===== src/rtl/wb_regfile.sv =====
// Writeback-stage register file: selects the WB value, writes a 32x32 array and serves two
// bypassed decode read ports plus an unbypassed debug read port.
module wb_regfile (
    input  logic        Clk,
    input  logic        Reset,
    input  logic        RegWrite_WB,
    input  logic        MemToReg_WB,
    input  logic        jal_WB,
    input  logic [4:0]  RegDst1Result_WB,
    input  logic [31:0] ReadData_WB,
    input  logic [31:0] ALUResult_WB,
    input  logic [31:0] PCPlus8_WB,
    input  logic [4:0]  ReadReg1,
    input  logic [4:0]  ReadReg2,
    input  logic [4:0]  DbgReg,
    output logic [31:0] ReadData1,
    output logic [31:0] ReadData2,
    output logic [31:0] DbgData,
    output logic [31:0] WriteData_WB,
    output logic        WriteEn_WB,
    output logic [4:0]  WriteAddr_WB
);

    logic [31:0] regs_q [32];

    always_comb begin
        WriteData_WB = ALUResult_WB;
        if (jal_WB) begin
            WriteData_WB = PCPlus8_WB;
        end else if (MemToReg_WB) begin
            WriteData_WB = ReadData_WB;
        end
        WriteAddr_WB = jal_WB ? 5'd31 : RegDst1Result_WB;
        WriteEn_WB   = (RegWrite_WB | jal_WB) & (WriteAddr_WB != 5'd0) & ~Reset;
    end

    always_ff @(posedge Clk) begin
        if (Reset) begin
            for (int i = 0; i < 32; i++) begin
                regs_q[i] <= 32'h0;
            end
        end else if (WriteEn_WB) begin
            regs_q[WriteAddr_WB] <= WriteData_WB;
        end
    end

    // Decode ports see the in-flight WB write; address 0 is hard-wired to zero.
    always_comb begin
        ReadData1 = regs_q[ReadReg1];
        if (ReadReg1 == 5'd0) begin
            ReadData1 = 32'h0;
        end else if (WriteEn_WB && (ReadReg1 == WriteAddr_WB)) begin
            ReadData1 = WriteData_WB;
        end
    end

    always_comb begin
        ReadData2 = regs_q[ReadReg2];
        if (ReadReg2 == 5'd0) begin
            ReadData2 = 32'h0;
        end else if (WriteEn_WB && (ReadReg2 == WriteAddr_WB)) begin
            ReadData2 = WriteData_WB;
        end
    end

    always_comb begin
        DbgData = (DbgReg == 5'd0) ? 32'h0 : regs_q[DbgReg];
    end

endmodule

===== config.mk =====
export PLATFORM = asap7
export DESIGN_NAME = wb_regfile
export DESIGN_NICKNAME = d
export VERILOG_FILES = /design/src/rtl/wb_regfile.sv
export SDC_FILE = /design/constraint.sdc
export NUM_CORES = 2
export LEC_CHECK = 0
export BUFFER_PORTS_ARGS = -buffer_cell BUFx4_ASAP7_75t_R
export CAP_MARGIN = 25
export CORE_AREA = 1 1 44.9 45.1
export CORNER = WC
export DETAILED_ROUTE_END_ITERATION = 16
export DIE_AREA = 0 0 45.9 46.1
export GPL_ROUTABILITY_DRIVEN = 0
export PLACE_DENSITY = 0.74
export SKIP_CTS_REPAIR_TIMING = 1
export SLEW_MARGIN = 20
export SYNTH_ARGS = -nofsm -noshare
export SYNTH_HDL_FRONTEND = slang
export SYNTH_SLANG_ARGS = --single-unit

===== constraint.sdc =====
# times in ps, capacitances in fF
create_clock -name Clk -period 850 [get_ports Clk]
set_clock_uncertainty 5 [all_clocks]
set_input_delay 85 -clock Clk [delete_from_list [all_inputs] [get_ports Clk]]
set_output_delay 85 -clock Clk [all_outputs]
set_load 1 [all_outputs]

# Word-level counts from Yosys, hierarchy flattened
# Memories as Yosys holds them, arrays and structs flattened.
# Index checks and enable logic that the tools add are counted.
dict set report totals {
  input_bits 121
  n_memories 1
  register_bits 0
  ramBits 1024
  word_cells 30
  output_inout_bits 134
}
dict set report op_classes {
  eq_ne 2
  n_reduce_logical 7
  bitwise 4
  n_mux 16
}
# memory depth width rd rd_ports_with_merged_regs write_ports line_no
set mem_list {}
lappend mem_list {regs_q 32 32 3 0 32 24} ;# logic [31:0] regs_q [32];
# cell count
set ops {}
lappend ops {{two-way mux 32 bit} 8}
lappend ops {{OR reduction 32 bit} 1}
lappend ops {{logical NOT 5 bit} 3}
lappend ops {{== test 5 bit} 2}
lappend ops {{two-way mux 5 bit} 2}
lappend ops {{two-way mux 1 bit} 6}
lappend ops {{nonzero test 5 bit} 1}
lappend ops {{bitwise AND 1 bit} 2}
lappend ops {{logical AND 1 bit} 2}
lappend ops {{inverter 1 bit} 1}
lappend ops {{OR 1 bit} 1}

# Depth between registers and ports, before layout
dict set report logic_depth {
  depth_word 9
  mapped_depth 10
  ltp_nobuf 7
}

# Least setup slack after synthesis
# Ideal clock, no wire load.
dict set report synth_timing {
  path_kind {input -> output}
  from {in ReadReg2[1]}
  to {out ReadData2[27]}
  setup_slack_ps 310.1
  required_time_ps 760.0
  path_buffers 4
  cell_stages 9
  arrival_ps 449.9
  path_cell_list {BUFx6f > BUFx6f > BUFx4f > OA211x2 > OR3x1 > OA211x2 > OR3x1 > AO32x1 > BUFx3}
}
dict set report synth_between {
  elab_chain_len 4
  elab_cells_between_ends 6
  cone_classes {1 x eq/ne; 2 x mux; 2 x reduce/logical; 1 x memory}
}
# element line_no
set synth_rtl {}
lappend synth_rtl {{start: declaration} 14} ;# input logic [4:0] ReadReg2,
lappend synth_rtl {{branches (longest 3 deep; another with memory read (32 x 32 bit))} --}
lappend synth_rtl {{two-way mux 32 bit (*)} 59} ;# if (ReadReg2 == 5'd0) begin
lappend synth_rtl {{end: declaration} 17} ;# output logic [31:0] ReadData2,
# Every way passes the cells marked *.

# Final worst setup path
dict set report layout_timing {
  from {in ReadReg2[0]}
  to {out ReadData2[22]}
}
# Same word-level chain as after synthesis.

==> results.toml <==
[worst_hold_path]
hold_depth = 3
min_to = "regs_q[8][7]$_SDFFCE_PN0P_"
hp-start = "Reset"
min_path_type = "in -> reg"

[clock_tree]
cts_sinks = 992
tritoncts = "done"
clk_latency_ps = 140
cts-root-buf = "BUFx16f"
numCtsBuffers = 58
clock_path_buffers = 3
htreeDepth = 2
cts.clk_slew.worst_paths_ps = 23

[global_routing]
grt_usage_pct = 21.1
grt_max_degree = 99
grt_overflow = 0
grt_pass1_vias = 79800
grt_pass1_wl_um = 53200

[floorplan]
initial_core_util_pct = 54.7
rows = 163
io_pins = 255
die_area_sq_um = 2120
fp.coreArea_sq_um = 1930
die_h_um = 46.1
die_x_um = 45.9

[sta]
layout_setup_ws_ps = 22.6
slew_viol_final = 0
max_freq_mhz = 1210
setup_violations = 0
worst_slew_pin_slew_ps = 273
fin_tns_setup_ps = 0
maxSlewHeadroom_pct = 14.5
rsz0062_at_grt = "false"
finalHoldViolations = 0
finalCriticalPeriod_ps = 827
post-route-period-util_pct = 97.3

[status]
status = "completed"

[worst_setup_path]
r2r_start = "regs_q[17][10]$_SDFFCE_PN0P_"
critPathTopFamily = "buffers and inverters"
critical_path_required_ps = 760
slowest_stage = "OA211x2"
endpoint_kind = "primary output"
cp_max_fo = 73
path_buf_inv = 4
cp.arrival_ps = 737
worstPathCellList = "BUFx12, INVx3, BUFx3, OA211x2, OR3x1, AND3x1, OA33x2, AO22x2, BUFx4"
r2r-end = "regs_q[17][10]$_SDFFCE_PN0P_"
rrSetupSlack_ps = 636
cp-start-kind = "input pin"
max_stage_delay_ps = 109
reg2regPathDepth = 2
crit_type = "in -> out"

[detailed_routing]
viasPerCell = 10.4
routedWlPerCell_um = 4.20
drt_iter0_markers = 3360
routed-via-count = 96500
drc = 0
antenna_left = 0
first_pass_iters = 6
wl_um = 39200

[finish]
drive_above_1_share_pct = 27.8
num_antenna_cells = 0
reg_top3 = "regs_q: 992 flops"
nets = 8980
fill_cells = 9915
largest_register_ffs = 992
regArea_sq_um = 289
top_register = "regs_q"
syn_to_final_growth_pct = 2.04
multi_input_area_sq_um = 646
stdcell_count = 9317
final_util_pct = 55.8

[logic_synthesis]
syn_area_sq_um = 1050
netlist_instances = 9312
synth-warning-count = 1
synth_nets = 9433
synth_seq_area_share_pct = 27.4
syn_area_per_cell_sq_um = 0.113
synth_cell_types = 38
ys_seq_elements = 992

[pwr]
p_per_area_nw_per_um2 = 2610
peakVddDrop_mv = 1.48
p_leak_nw = 14500

[placed_design]
pre_cts_slack_ps = 88.8
port_buffers = 254
placed_cells = 9198
dpl.hpwl_um = 24200

[run]
cap_viol_max_count = 0
worst reg2reg max path, delay by kind of cell (launching register included):
family,cells,stage delay [ps]
and+or+nand+nor,1,62
AOI/OAI and AO/OA,1,15
DFF,1,108
layout by cell type, fill, tap and decap left out, drive strengths merged, types with 25 or more instances in the layout:
| master | n |
|---|---|
| OAI21 | 1008 |
| AND2 | 59 |
| AND3 | 204 |
| AO32 | 33 |
| NAND2 | 1414 |
| OA22 | 25 |
| OR2 | 31 |
| NOR2 | 52 |
| OA21 | 109 |
| AO21 | 247 |
| DFFHQN | 992 |
| OR3 | 1634 |
| BUF | 689 |
| AO22 | 25 |
| AO221 | 65 |
| INV | 815 |
| OA211 | 1418 |
cells by family after synthesis:
logic type	Yosys count	share of synthesized area, %
xor gates and xnor gates	8	0.123
buffers and inverters	1909	11.4
and+or+nand+nor	3426	28.5
AOI/OAI and AO/OA	2977	32.6
DFF	992	27.4
through the flow:
stage | power (mW) | hold slack [ps] | area, sq um
after detailed placement | 1.75 | 87.7 | 1040
after CTS | 2.78 | 8.96 | 1070
after global routing | 2.84 | 22.9 | 1080
after floorplan | 1.62 | 85.9 | 1050
final | 2.81 | 24.5 | 1080
after global placement | 1.74 | 87.6 | 1040
Yosys cell counts, drive strengths merged:
master     n  share of area, %
AND2      59              0.49
AND3     204               1.7
AND4      10             0.098
AO21     247               2.0
AO22      25              0.35
AO221     65              0.90
AO31       4             0.088
AO32      33              0.36
AO33      15              0.21
AOI21      1             0.011
AOI211     1             0.017
BUF     1111               8.1
DFFHQN   992                27
INV      798               3.3
NAND2   1414                12
NOR2      52              0.44
NOR3       1             0.015
OA21     109               1.1
OA211   1418                16
OA22      25              0.35
OA33      20              0.28
OAI21   1008                11
OAI22      6             0.083
OR2       31              0.26
OR3     1634                14
OR4       18              0.17
OR5        3             0.033
XNOR2      8              0.12
routing by layer:
metal  wire length (um)  global-route usage (%)
M2                10100                    43.3
M5                 2490                    7.71
M3                18100                    42.2
M7                   38                   0.183
M4                 8380                    10.4
M6                  108                   0.139
how the worst max path moves through the flow:
stage	cells after the start	endpoint	start	slack, ps
2_1_floorplan	9	ReadData2[27]	ReadReg2[1]	310
3_3_place_gp	9	ReadData2[22]	ReadReg2[0]	86
3_5_place_dp	9	ReadData2[22]	ReadReg2[0]	89
4_1_cts	9	ReadData2[22]	ReadReg2[0]	88
5_1_grt	9	ReadData2[22]	ReadReg2[0]	46
6_report	9	ReadData2[22]	ReadReg2[0]	23
layout make-up:
cell class	count	area share, %
repair buffers	598	5.64
clock buffers	91	2.90
well taps	408	1.11
clock inverters	19	0.192
multi-input cells	6411	60.0
flip-flops and latches	992	26.9
inverters	798	3.29
where the power goes:
group	internal, mW	total, mW	switching [mW]
combinational	0.254	0.609	0.344
sequential	1.11	1.12	0.0140
clock	0.651	1.08	0.426
total	2.01	2.81	0.784
Power figures use the tool's default switching activity.
